===== src/rtl/branch_pc_unit_if.sv =====
// Instruction-side bus between the branch/PC unit and the surrounding pipeline.
interface branch_pc_unit_if;
  logic [31:0] Imm_in;
  logic        Branch;
  logic [2:0]  Funct3;
  logic [31:0] Rs1_data;
  logic [31:0] Rs2_data;
  logic        Stall;
  logic        Trap_ack;
  logic [31:0] PC_out;
  logic        Flush;
  logic        Trap;
  logic [31:0] Trap_pc;
  logic [15:0] Taken_count;

  // Pipeline side: drives decode/operand info, observes PC state.
  modport master (
    output Imm_in, Branch, Funct3, Rs1_data, Rs2_data, Stall, Trap_ack,
    input  PC_out, Flush, Trap, Trap_pc, Taken_count
  );

  // PC unit side.
  modport slave (
    input  Imm_in, Branch, Funct3, Rs1_data, Rs2_data, Stall, Trap_ack,
    output PC_out, Flush, Trap, Trap_pc, Taken_count
  );
endinterface


===== src/rtl/branch_pc_unit.sv =====
// Branch resolution and PC sequencing with misaligned-target trap handling.
module branch_pc_unit #(
  parameter logic [31:0] RESET_PC = 32'h0000_0000
) (
  input logic              clk,
  input logic              reset,
  branch_pc_unit_if.slave  bus
);

  localparam int unsigned XLEN  = 32;
  localparam int unsigned CNT_W = 16;

  typedef enum logic {RUN = 1'b0, TRAP = 1'b1} state_t;

  state_t            state_q, state_d;
  logic [XLEN-1:0]   pc_q, pc_d;
  logic [XLEN-1:0]   trap_pc_q, trap_pc_d;
  logic [CNT_W-1:0]  cnt_q, cnt_d;
  logic              flush_q, flush_d;

  logic              cond_c;
  logic              taken_c;
  logic [XLEN-1:0]   target_c;
  logic [XLEN-1:0]   seq_c;

  // Branch condition decode.
  always_comb begin
    cond_c = 1'b0;
    unique case (bus.Funct3)
      3'b000:  cond_c = (bus.Rs1_data == bus.Rs2_data);
      3'b001:  cond_c = (bus.Rs1_data != bus.Rs2_data);
      3'b100:  cond_c = ($signed(bus.Rs1_data) <  $signed(bus.Rs2_data));
      3'b101:  cond_c = ($signed(bus.Rs1_data) >= $signed(bus.Rs2_data));
      3'b110:  cond_c = (bus.Rs1_data <  bus.Rs2_data);
      3'b111:  cond_c = (bus.Rs1_data >= bus.Rs2_data);
      default: cond_c = 1'b0;
    endcase
  end

  assign taken_c  = bus.Branch & cond_c;
  assign target_c = pc_q + bus.Imm_in;
  assign seq_c    = pc_q + XLEN'(4);

  // State and datapath registers.
  always_ff @(posedge clk) begin
    if (reset) begin
      state_q   <= RUN;
      pc_q      <= RESET_PC;
      trap_pc_q <= '0;
      cnt_q     <= '0;
      flush_q   <= 1'b0;
    end else begin
      state_q   <= state_d;
      pc_q      <= pc_d;
      trap_pc_q <= trap_pc_d;
      cnt_q     <= cnt_d;
      flush_q   <= flush_d;
    end
  end

  // Next-state and next-value logic; Flush only pulses after a taken, aligned branch.
  always_comb begin
    state_d   = state_q;
    pc_d      = pc_q;
    trap_pc_d = trap_pc_q;
    cnt_d     = cnt_q;
    flush_d   = 1'b0;
    unique case (state_q)
      RUN: begin
        if (!bus.Stall) begin
          if (taken_c) begin
            if (target_c[1]) begin
              state_d   = TRAP;
              trap_pc_d = target_c;
            end else begin
              pc_d    = target_c;
              flush_d = 1'b1;
              if (cnt_q != {CNT_W{1'b1}}) cnt_d = cnt_q + CNT_W'(1);
            end
          end else begin
            pc_d = seq_c;
          end
        end
      end
      TRAP: begin
        if (bus.Trap_ack) begin
          state_d = RUN;
          pc_d    = seq_c;
        end
      end
      default: state_d = RUN;
    endcase
  end

  assign bus.PC_out      = pc_q;
  assign bus.Flush       = flush_q;
  assign bus.Trap        = (state_q == TRAP);
  assign bus.Trap_pc     = trap_pc_q;
  assign bus.Taken_count = cnt_q;

endmodule


===== src/flat_wrapper.sv =====
// flat-port wrapper written by rule: the top's interface ports become plain ports
module branch_pc_unit_flat 
#(
  parameter logic [31:0] RESET_PC = 32'h0000_0000
)
  (clk, reset, bus_Imm_in, bus_Branch, bus_Funct3, bus_Rs1_data, bus_Rs2_data, bus_Stall, bus_Trap_ack, bus_PC_out, bus_Flush, bus_Trap, bus_Trap_pc, bus_Taken_count);
  branch_pc_unit_if bus_i ();
  input logic clk;
  input logic reset;
  input wire logic [$bits(bus_i.Imm_in)-1:0] bus_Imm_in;
  input wire logic [$bits(bus_i.Branch)-1:0] bus_Branch;
  input wire logic [$bits(bus_i.Funct3)-1:0] bus_Funct3;
  input wire logic [$bits(bus_i.Rs1_data)-1:0] bus_Rs1_data;
  input wire logic [$bits(bus_i.Rs2_data)-1:0] bus_Rs2_data;
  input wire logic [$bits(bus_i.Stall)-1:0] bus_Stall;
  input wire logic [$bits(bus_i.Trap_ack)-1:0] bus_Trap_ack;
  output wire logic [$bits(bus_i.PC_out)-1:0] bus_PC_out;
  output wire logic [$bits(bus_i.Flush)-1:0] bus_Flush;
  output wire logic [$bits(bus_i.Trap)-1:0] bus_Trap;
  output wire logic [$bits(bus_i.Trap_pc)-1:0] bus_Trap_pc;
  output wire logic [$bits(bus_i.Taken_count)-1:0] bus_Taken_count;
  assign bus_i.Imm_in = bus_Imm_in;
  assign bus_i.Branch = bus_Branch;
  assign bus_i.Funct3 = bus_Funct3;
  assign bus_i.Rs1_data = bus_Rs1_data;
  assign bus_i.Rs2_data = bus_Rs2_data;
  assign bus_i.Stall = bus_Stall;
  assign bus_i.Trap_ack = bus_Trap_ack;
  assign bus_PC_out = bus_i.PC_out;
  assign bus_Flush = bus_i.Flush;
  assign bus_Trap = bus_i.Trap;
  assign bus_Trap_pc = bus_i.Trap_pc;
  assign bus_Taken_count = bus_i.Taken_count;
  branch_pc_unit #(.RESET_PC(RESET_PC)) u_core (.clk(clk), .reset(reset), .bus(bus_i));
endmodule

===== config.mk =====
export PLATFORM = ihp-sg13g2
export DESIGN_NAME = branch_pc_unit_flat
export DESIGN_NICKNAME = d
export VERILOG_FILES = /design/src/rtl/branch_pc_unit_if.sv /design/src/rtl/branch_pc_unit.sv /design/src/flat_wrapper.sv
export SDC_FILE = /design/constraint.sdc
export NUM_CORES = 1
export LEC_CHECK = 0
export ABC_CLOCK_PERIOD_IN_PS = 5600
export BUFFER_PORTS_ARGS = -buffer_cell sg13g2_buf_2
export CAP_MARGIN = 20
export CORE_ASPECT_RATIO = 0.75
export CORE_MARGIN = 20
export CORE_UTILIZATION = 50
export DETAILED_ROUTE_END_ITERATION = 7
export PLACE_DENSITY = 0.75
export SLEW_MARGIN = 20
export SYNTH_ARGS = -nofsm -noshare
export SYNTH_HDL_FRONTEND = slang
export SYNTH_SLANG_ARGS = --single-unit

===== constraint.sdc =====
create_clock -name clk -period 5.6 [get_ports clk]
set_clock_uncertainty 0.05 [all_clocks]
set_input_delay 1.12 -clock clk [delete_from_list [all_inputs] [get_ports clk]]
set_output_delay 1.12 -clock clk [all_outputs]
set_load 0.01 [all_outputs]

==> results.json, run 1 <==
{
  "place_hpwl_mm": 29.2,
  "layout.nets": 1459,
  "ys_seq_elements": 81,
  "routabilityCongestion": 0.539,
  "numCtsBuffers": 17,
  "cpMostUsedCell": "buf_1",
  "die_w_um": 237,
  "portBuffers": 184,
  "grt_pass1_vias": 8163,
  "critical_path_buf_inv_count": 5,
  "p_leak_nw": 805,
  "setup_viol": 0,
  "avgSynthCellArea_um2": 13.2,
  "fill_cells": 1595,
  "hold_viol": 0,
  "cp-start-kind": "input pin",
  "worstPathCellList": "buf_2, xnor2_1, nand4_1, nor4_2, nand3_1, nor4_2, nand3_1, nand4_1, mux2_1, nand4_1, buf_1, buf_1, a21o_1, buf_1, buf_1, or3_1, a21oi_1",
  "final.setup.tns_ns": 0,
  "grt_usage": 0.102,
  "cts_resized": 0,
  "ys_types": 38,
  "htreeDepth": 4,
  "yosysSeqAreaShare": 0.273,
  "yosysWarnings": 1,
  "ctsHoldBuffers": 0,
  "io_pins": 186,
  "clock-sinks": 81,
  "grt_max_degree": 17,
  "die_height_um": 188,
  "area_growth_pct": 14.7,
  "rsz0062_at_grt": "false",
  "synth.cell_area_mm2": 0.0145,
  "crit_type": "in -> reg",
  "dp_cells": 1336,
  "finalInstanceArea_mm2": 0.0167,
  "path_clk_slew_ns": 0.03,
  "powerDensity_mw_per_mm2": 106,
  "ir_worst_vdd_uv": 2850,
  "drv_slew": 0,
  "tap_cells": 0,
  "place_area_mm2": 0.0158,
  "final_common_cell": "buf_2",
  "final_cell_mix": "buf_2 (184), nor2_1 (113), nand2_1 (89)",
  "cp.required_ns": 5.73,
  "crit_family": "simple AND/OR/NAND/NOR gates",
  "maxCapViolCount": 0,
  "slowest_stage": "nand4_1",
  "wl_per_cell_um": 25.6,
  "cts_tree": "done",
  "vias": 8133,
  "synthCells": 1101,
  "drtPass1Iterations": 4,
  "post-route-util": 0.591,
  "clk_latency_ns": 0.31,
  "drt.antenna.violating_nets": 0,
  "initialDrtViolationCount": 328,
  "die-area_mm2": 0.0444,
  "cp-end-kind": "flip-flop",
  "slowest_delay_ns": 0.25,
  "outcome": "finished with violations",
  "clock_path_buffers": 2,
  "fin_crit_ns": 3.71,
  "finalNonFillerCells": 1368,
  "ys.flop_type": "dfrbpq_1",
  "vias_per_cell": 5.95,
  "grt_first_pass_wirelength_mm": 53.3,
  "slew_headroom": 0.795,
  "insertedDiodeCount": 0,
  "antenna_found_initial": 0,
  "drive_above_1_share": 0.159,
  "period_share": 0.662,
  "max_freq_mhz": 270,
  "crit_arrival_ns": 3.83,
  "cp_max_fo": 8,
  "grt_overflow_total": 0,
  "start_util": 0.515,
  "drc_errors": 0,
  "num_rows": 38,
  "worstMarginPinSlew_ns": 0.515,
  "wl_mm": 35.0,
  "hold_class": "reg -> reg",
  "core_mm2": 0.0282,
  "cts_root_buffer": "buf_8",
  "fanout_violations": 1,
  "cts_setup_buffers": 0,
  "violations": "fanout limit"
}
-- path summary, 6_finish.rpt --
check,from,endpoint,slack (ns),cells past startpoint
worst min-delay path,u_core.bus.Trap_pc[5]$_SDFFE_PP0P_,u_core.bus.Trap_pc[5]$_SDFFE_PP0P_,0.24,2
worst min register to register,u_core.bus.Trap_pc[5]$_SDFFE_PP0P_,u_core.bus.Trap_pc[5]$_SDFFE_PP0P_,0.24,2
worst max register to register,u_core.bus.PC_out[2]$_SDFFE_PP0P_,u_core.bus.PC_out[20]$_SDFFE_PP0P_,2.69,12
worst max-delay path,bus_Rs1_data[21],u_core.bus.PC_out[11]$_SDFFE_PP0P_,1.89,17
-- metrics by stage --
stage                     setup slack (ns)  hold slack, ns  power, W
after floorplan                       2.41           0.243   0.00106
after global placement                1.81           0.232   0.00112
after detailed placement              1.62           0.237   0.00112
after CTS                             1.91           0.244   0.00178
after global routing                  1.65           0.260   0.00184
final                                 1.89           0.241   0.00177
-- routing by layer --
metal   track usage  vias to the layer above  wire length, um
Metal2        0.233                     3678            17200
Metal4     0.000674                        2             1040
Metal5     0.000472                        -               40
Metal1            -                     4264                -
Metal3        0.179                      189            16700
-- sequential cells by signal, summed over array words and instances (netlist names) --
register and flops:
u_core.bus.Taken_count 16, u_core.bus.Trap_pc 32, u_core.bus.Flush 1, u_core.bus.Trap 1
u_core.bus.PC_out 31
-- synth_stat cells, types with 30 or more instances --
library cell | n | share of area
dfrbpq_1 | 81 | 0.27
inv_1 | 63 | 0.024
nor2_1 | 113 | 0.056
a21oi_1 | 85 | 0.053
xnor2_1 | 49 | 0.049
nor2b_1 | 44 | 0.027
nand3_1 | 43 | 0.027
buf_1 | 30 | 0.015
o21ai_1 | 81 | 0.051
nand4_1 | 32 | 0.024
and2_1 | 34 | 0.021
nor3_1 | 43 | 0.027
xor2_1 | 38 | 0.038
nand2b_1 | 51 | 0.032
nand2_1 | 89 | 0.044
-- power breakdown --
part | switching, W | internal, W | total, W
sequential | 0.0000156 | 0.000811 | 0.000826
clock | 0.000213 | 0.000436 | 0.000650
combinational | 0.000171 | 0.000125 | 0.000296
total | 0.000400 | 0.00137 | 0.00177
-- cell type report --
class	instances	area (um2)	area share
multi-input combinational	868	8830	0.530
timing repair buffer	242	2090	0.125
sequential	81	3970	0.238
clock buffer	17	749	0.0450
inverter	63	343	0.0206
clock inverter	15	81.6	0.00490
tie	82	595	0.0357
-- cells by family after synthesis --
| kind of cell | Yosys count | share of synthesized area |
|---|---|---|
| buffers and inverters | 150 | 0.118 |
| AND/OR/NAND/NOR | 534 | 0.333 |
| flip-flops | 81 | 0.273 |
| AO/OA/AOI/OAI | 217 | 0.151 |
| XOR/XNOR | 87 | 0.0869 |
| multiplexers | 30 | 0.0377 |
| other | 2 | 0.000999 |
-- worst register-to-register path, stage delays in order (launching register included) --
cell	delay, ns
dfrbpq_1	0.23
buf_1	0.16
nand4_1	0.24
nand4_1	0.10
nand3_1	0.16
a221oi_1	0.44
o21ai_1	0.38
and2_1	0.25
o21ai_1	0.20
o21ai_1	0.11
xor2_1	0.19
a22oi_1	0.13
o21ai_1	0.11
No activity file was read; power rests on OpenSTA's default activity.
==> run 2: changes to the inputs <==
ABC_CLOCK_PERIOD_IN_PS = 3450   (was 5600)
clock period = 3.45 ns   (was 5.6 ns; I/O delays follow)
==> run 2 against run 1 <==
Net effect: the run still ends with fanout limit unresolved; global-route usage shrank 0.089 points; routed wire length shrank 0.79%; hold slack gained 0.0049 ns; critical endpoint is now u_core.bus.PC_out[22]$_SDFFE_PP0P_; final cell count grew 0.51%.
==> results.json, run 2 (synthesis results as in run 1) <==
{
  "outcome": "finished with violations",
  "violations": "fanout limit",
  "vias_per_cell": 5.84,
  "drc_errors": 0,
  "rsz0062_at_grt": "false",
  "crit_type": "in -> reg",
  "cp_max_fo": 7,
  "numCtsBuffers": 17,
  "core_mm2": 0.0282,
  "num_rows": 38,
  "layout.nets": 1466,
  "initialDrtViolationCount": 370,
  "ctsHoldBuffers": 0,
  "vias": 8035,
  "cts_tree": "done",
  "hold_class": "reg -> reg",
  "clock-sinks": 81,
  "crit_arrival_ns": 3.14,
  "io_pins": 186,
  "clock_path_buffers": 2,
  "cts_setup_buffers": 0,
  "drv_slew": 0,
  "htreeDepth": 4,
  "portBuffers": 184,
  "drtPass1Iterations": 5,
  "die_w_um": 237,
  "period_share": 0.878,
  "place_hpwl_mm": 28.8,
  "hold_viol": 0,
  "powerDensity_mw_per_mm2": 171,
  "wl_mm": 34.7,
  "regToRegSetupSlack_ns": 0.74,
  "slew_headroom": 0.814,
  "ir_worst_vdd_uv": 7300,
  "final_cell_mix": "buf_2 (185), nor2_1 (113), nand2_1 (89)",
  "grt_first_pass_wirelength_mm": 53.4,
  "drive_above_1_share": 0.159,
  "cts_resized": 0,
  "die_height_um": 188,
  "die-area_mm2": 0.0444,
  "max_freq_mhz": 330,
  "worstPathCellList": "buf_2, xor2_1, nor4_2, and4_1, nand3_1, nor4_2, nand3_1, nand4_1, mux2_1, nand4_1, buf_1, buf_1, buf_1, mux2_2, a221oi_1",
  "fanout_violations": 1,
  "final_common_cell": "buf_2",
  "cpMostUsedCell": "buf_1",
  "grt_max_degree": 17,
  "largest_reg_flops": 32,
  "area_growth_pct": 15.1,
  "cp-end-kind": "flip-flop",
  "final.setup.tns_ns": 0,
  "fin_crit_ns": 3.03,
  "antenna_found_initial": 0,
  "worstMarginPinSlew_ns": 0.467,
  "start_util": 0.515,
  "cp-start-kind": "input pin",
  "tap_cells": 0,
  "grt_overflow_total": 0,
  "wl_per_cell_um": 25.2,
  "cts_root_buffer": "buf_8",
  "clk_latency_ns": 0.30,
  "grt_usage": 0.101,
  "slowest_delay_ns": 0.29,
  "slowest_stage": "nand4_1",
  "p_leak_nw": 796,
  "maxCapViolCount": 0,
  "grt_pass1_vias": 8285,
  "cp.required_ns": 3.56,
  "routabilityCongestion": 0.531,
  "setup_viol": 0,
  "post-route-util": 0.593,
  "insertedDiodeCount": 0,
  "drt.antenna.violating_nets": 0,
  "path_clk_slew_ns": 0.03,
  "power_w": 0.00287
}
[run 2: layout make-up]
class / instances / area [um2]
Inverter: 63 / 343
Sequential cell: 81 / 3970
Multi-Input combinational cell: 868 / 8830
Fill cell: 1617 / 11500
Timing Repair Buffer: 249 / 2140
Clock inverter: 15 / 81.6
Clock buffer: 17 / 749
Tie cell: 82 / 595
[run 2: worst max-delay path, delay by kind of cell]
| kind | cells | cell delay (ns) |
|---|---|---|
| buffers and inverters | 4 | 0.64 |
| muxes | 2 | 0.28 |
| and+or+nand+nor | 7 | 1.32 |
| xor gates and xnor gates | 1 | 0.11 |
| AOI/OAI and AO/OA | 1 | 0.11 |
[run 2: routing by layer]
metal / track usage / vias to the layer above / routed length (um)
Metal3: 0.180 / 156 / 16700
Metal5: 0 / - / 0
Metal2: 0.228 / 3611 / 17000
Metal1: - / 4268 / -
Metal4: 0.00164 / 0 / 973
[run 2: per-stage QoR]
stage | cells | cell area, um2 | worst slack (ns) | hold WS (ns)
after global placement | 1343 | 15900 | 0.305 | 0.233
after detailed placement | 1343 | 15900 | 0.158 | 0.235
final | 1375 | 16700 | 0.420 | 0.246
after CTS | 1375 | 16700 | 0.478 | 0.244
after global routing | 1375 | 16700 | 0.228 | 0.256
after floorplan | 1181 | 15100 | 0.693 | 0.243
[run 2: path summary, 6_finish.rpt]
path,cells after the start,to,startpoint
min reg2reg,2,u_core.bus.Trap_pc[2]$_SDFFE_PP0P_,u_core.bus.Trap_pc[2]$_SDFFE_PP0P_
max,15,u_core.bus.PC_out[22]$_SDFFE_PP0P_,bus_Rs2_data[30]
min,2,u_core.bus.Trap_pc[2]$_SDFFE_PP0P_,u_core.bus.Trap_pc[2]$_SDFFE_PP0P_
max reg2reg,13,u_core.bus.PC_out[26]$_SDFFE_PP0P_,u_core.bus.PC_out[2]$_SDFFE_PP0P_
[run 2: power breakdown]
group	switching (W)	internal [W]
clock	0.000335	0.000707
combinational	0.000278	0.000205
sequential	0.0000246	0.00132
==> run 3: changes to the inputs <==
CORE_UTILIZATION = 47   (was 50)
PLACE_DENSITY = 0.71   (was 0.75)
==> run 3 against run 2 <==
Net effect: the flow still finishes with violations (fanout limit); non-clock buffer count is 2 higher; global-route usage is 0.64 points lower; critical path depth is 1 lower; register-to-register slack worse by 0.17 ns; sequential share of layout area hardly changed; flip-flop and latch count stayed put; sequential power hardly changed; clock-buffer cell count stayed put; final cell count is 0.15% higher; hold slack worse by 0.0051 ns; critical endpoint is now u_core.bus.Trap_pc[16]$_SDFFE_PP0P_; largest power group unchanged.
==> results.json, run 3 (synthesis results as in run 1) <==
{
  "clock_path_buffers": 2,
  "final.setup.tns_ns": 0,
  "num_rows": 39,
  "io_pins": 186,
  "worstPathCellList": "buf_2, nand2b_1, nand4_1, nor4_2, nand3_1, nor4_2, nand3_1, nand4_1, mux2_1, nand4_1, nand3_1, buf_1, nor2_1, nor3_1",
  "power_w": 0.00287,
  "finalNonFillerCells": 1377,
  "worstRegToRegCells": 13,
  "crit_type": "in -> reg",
  "largest_reg_flops": 32,
  "ctsHoldBuffers": 0,
  "dp_cells": 1345,
  "start_util": 0.486,
  "antenna_found_initial": 0,
  "vias_per_cell": 5.83,
  "drive_above_1_share": 0.162,
  "drv_slew": 0,
  "cp-start-kind": "input pin",
  "place_hpwl_mm": 28.3,
  "outcome": "finished with violations",
  "grt_pass1_vias": 8172,
  "slowest_stage": "nand4_1",
  "worstHoldPathCells": 2,
  "area_growth_pct": 15.2,
  "cp_max_fo": 8,
  "startpoint": "bus_Rs2_data[19]",
  "worstMarginPinSlew_ns": 0.434,
  "p_leak_nw": 886,
  "violations": "fanout limit",
  "path_clk_slew_ns": 0.03,
  "powerDensity_mw_per_mm2": 171,
  "r2r_start": "u_core.bus.PC_out[2]$_SDFFE_PP0P_",
  "fin_crit_ns": 3.03,
  "worstReg2RegEnd": "u_core.bus.PC_out[26]$_SDFFE_PP0P_",
  "grt_overflow_total": 0,
  "drc_errors": 0,
  "die_height_um": 192,
  "cts_resized": 0,
  "die_w_um": 243,
  "final_common_cell": "buf_2",
  "htreeDepth": 4,
  "portBuffers": 184,
  "cts_root_buffer": "buf_8",
  "fin_ws_ns": 0.421,
  "hold_class": "reg -> reg",
  "critical_path_buf_inv_count": 2,
  "cp.required_ns": 3.56,
  "routabilityCongestion": 0.520,
  "grt_first_pass_wirelength_mm": 52.2,
  "max_freq_mhz": 330,
  "crit_arrival_ns": 3.14,
  "wl_per_cell_um": 24.8,
  "insertedDiodeCount": 0,
  "fill_cells": 1787,
  "maxCapViolCount": 0,
  "period_share": 0.878,
  "die-area_mm2": 0.0467,
  "cp-end-kind": "flip-flop",
  "fanout_violations": 1,
  "layout.nets": 1468,
  "cts_setup_buffers": 0,
  "initialDrtViolationCount": 331,
  "cts_tree": "done",
  "slew_headroom": 0.827,
  "clk_latency_ns": 0.30,
  "grt_usage": 0.0950,
  "drt.antenna.violating_nets": 0,
  "hold_viol": 0,
  "ir_worst_vdd_uv": 6670,
  "core_mm2": 0.0299,
  "numCtsBuffers": 17,
  "drtPass1Iterations": 4,
  "grt_max_degree": 17,
  "regToRegSetupSlack_ns": 0.57,
  "wl_mm": 34.1,
  "rsz0062_at_grt": "false",
  "final_cell_mix": "buf_2 (190), nor2_1 (113), nand2_1 (89)",
  "pre_cts_ws_ns": 0.114,
  "vias": 8029,
  "worstHoldStart": "u_core.bus.Trap_pc[3]$_SDFFE_PP0P_",
  "slowest_delay_ns": 0.32,
  "setup_viol": 0,
  "clock-sinks": 81,
  "whs_endpoint": "u_core.bus.Trap_pc[3]$_SDFFE_PP0P_",
  "tap_cells": 0,
  "whs_ns": 0.241,
  "crit_family": "simple AND/OR/NAND/NOR gates"
}
-- run 3: cell types whose count changed in the layout (fill, tap and decap cells not counted) --
cell / before / now
buf_1: 64 / 61
buf_2: 185 / 190
-- run 3: through the flow --
| stage | utilization | area, um2 |
|---|---|---|
| 2_1_floorplan | - | 15100 |
| 3_3_place_gp | 0.533 | 15900 |
| 3_5_place_dp | 0.533 | 15900 |
| 4_1_cts | 0.561 | 16700 |
| 5_1_grt | 0.561 | 16700 |
| 6_report | 0.561 | 16700 |
-- run 3: layout make-up --
class,instances,area [um2],share of cell area
inverters,63,343,0.0205
multi-input cells,868,8830,0.528
tie cells,82,595,0.0356
repair buffers,251,2170,0.129
clock inverters,15,81.6,0.00488
flip-flops and latches,81,3970,0.237
clock buffers,17,749,0.0448
-- run 3: layer usage --
layer	routed length [um]	track usage
Metal5	0	0
Metal4	576	0.00151
Metal3	15900	0.164
Metal2	17600	0.221
-- run 3: worst max path at each step --
stage	slack [ns]	endpoint	cells after the start
after detailed placement	0.11	u_core.bus.Trap_pc[16]$_SDFFE_PP0P_	14
after global routing	0.11	u_core.bus.Trap_pc[14]$_SDFFE_PP0P_	14
after floorplan	0.69	u_core.bus.PC_out[2]$_SDFFE_PP0P_	16
final	0.42	u_core.bus.Trap_pc[16]$_SDFFE_PP0P_	14
after CTS	0.41	u_core.bus.Trap_pc[16]$_SDFFE_PP0P_	14
after global placement	0.26	u_core.bus.PC_out[18]$_SDFFE_PP0P_	15
-- run 3: tightest hold or removal path, cell delays in order (launching register included) --
cell      delay, ns
dfrbpq_1       0.17
nand2_1        0.03
a21oi_1        0.05
-- run 3: power by group --
group	switching (W)	internal (W)	total [W]
clock	0.000337	0.000707	0.00104
sequential	0.0000253	0.00132	0.00134
combinational	0.000273	0.000207	0.000480
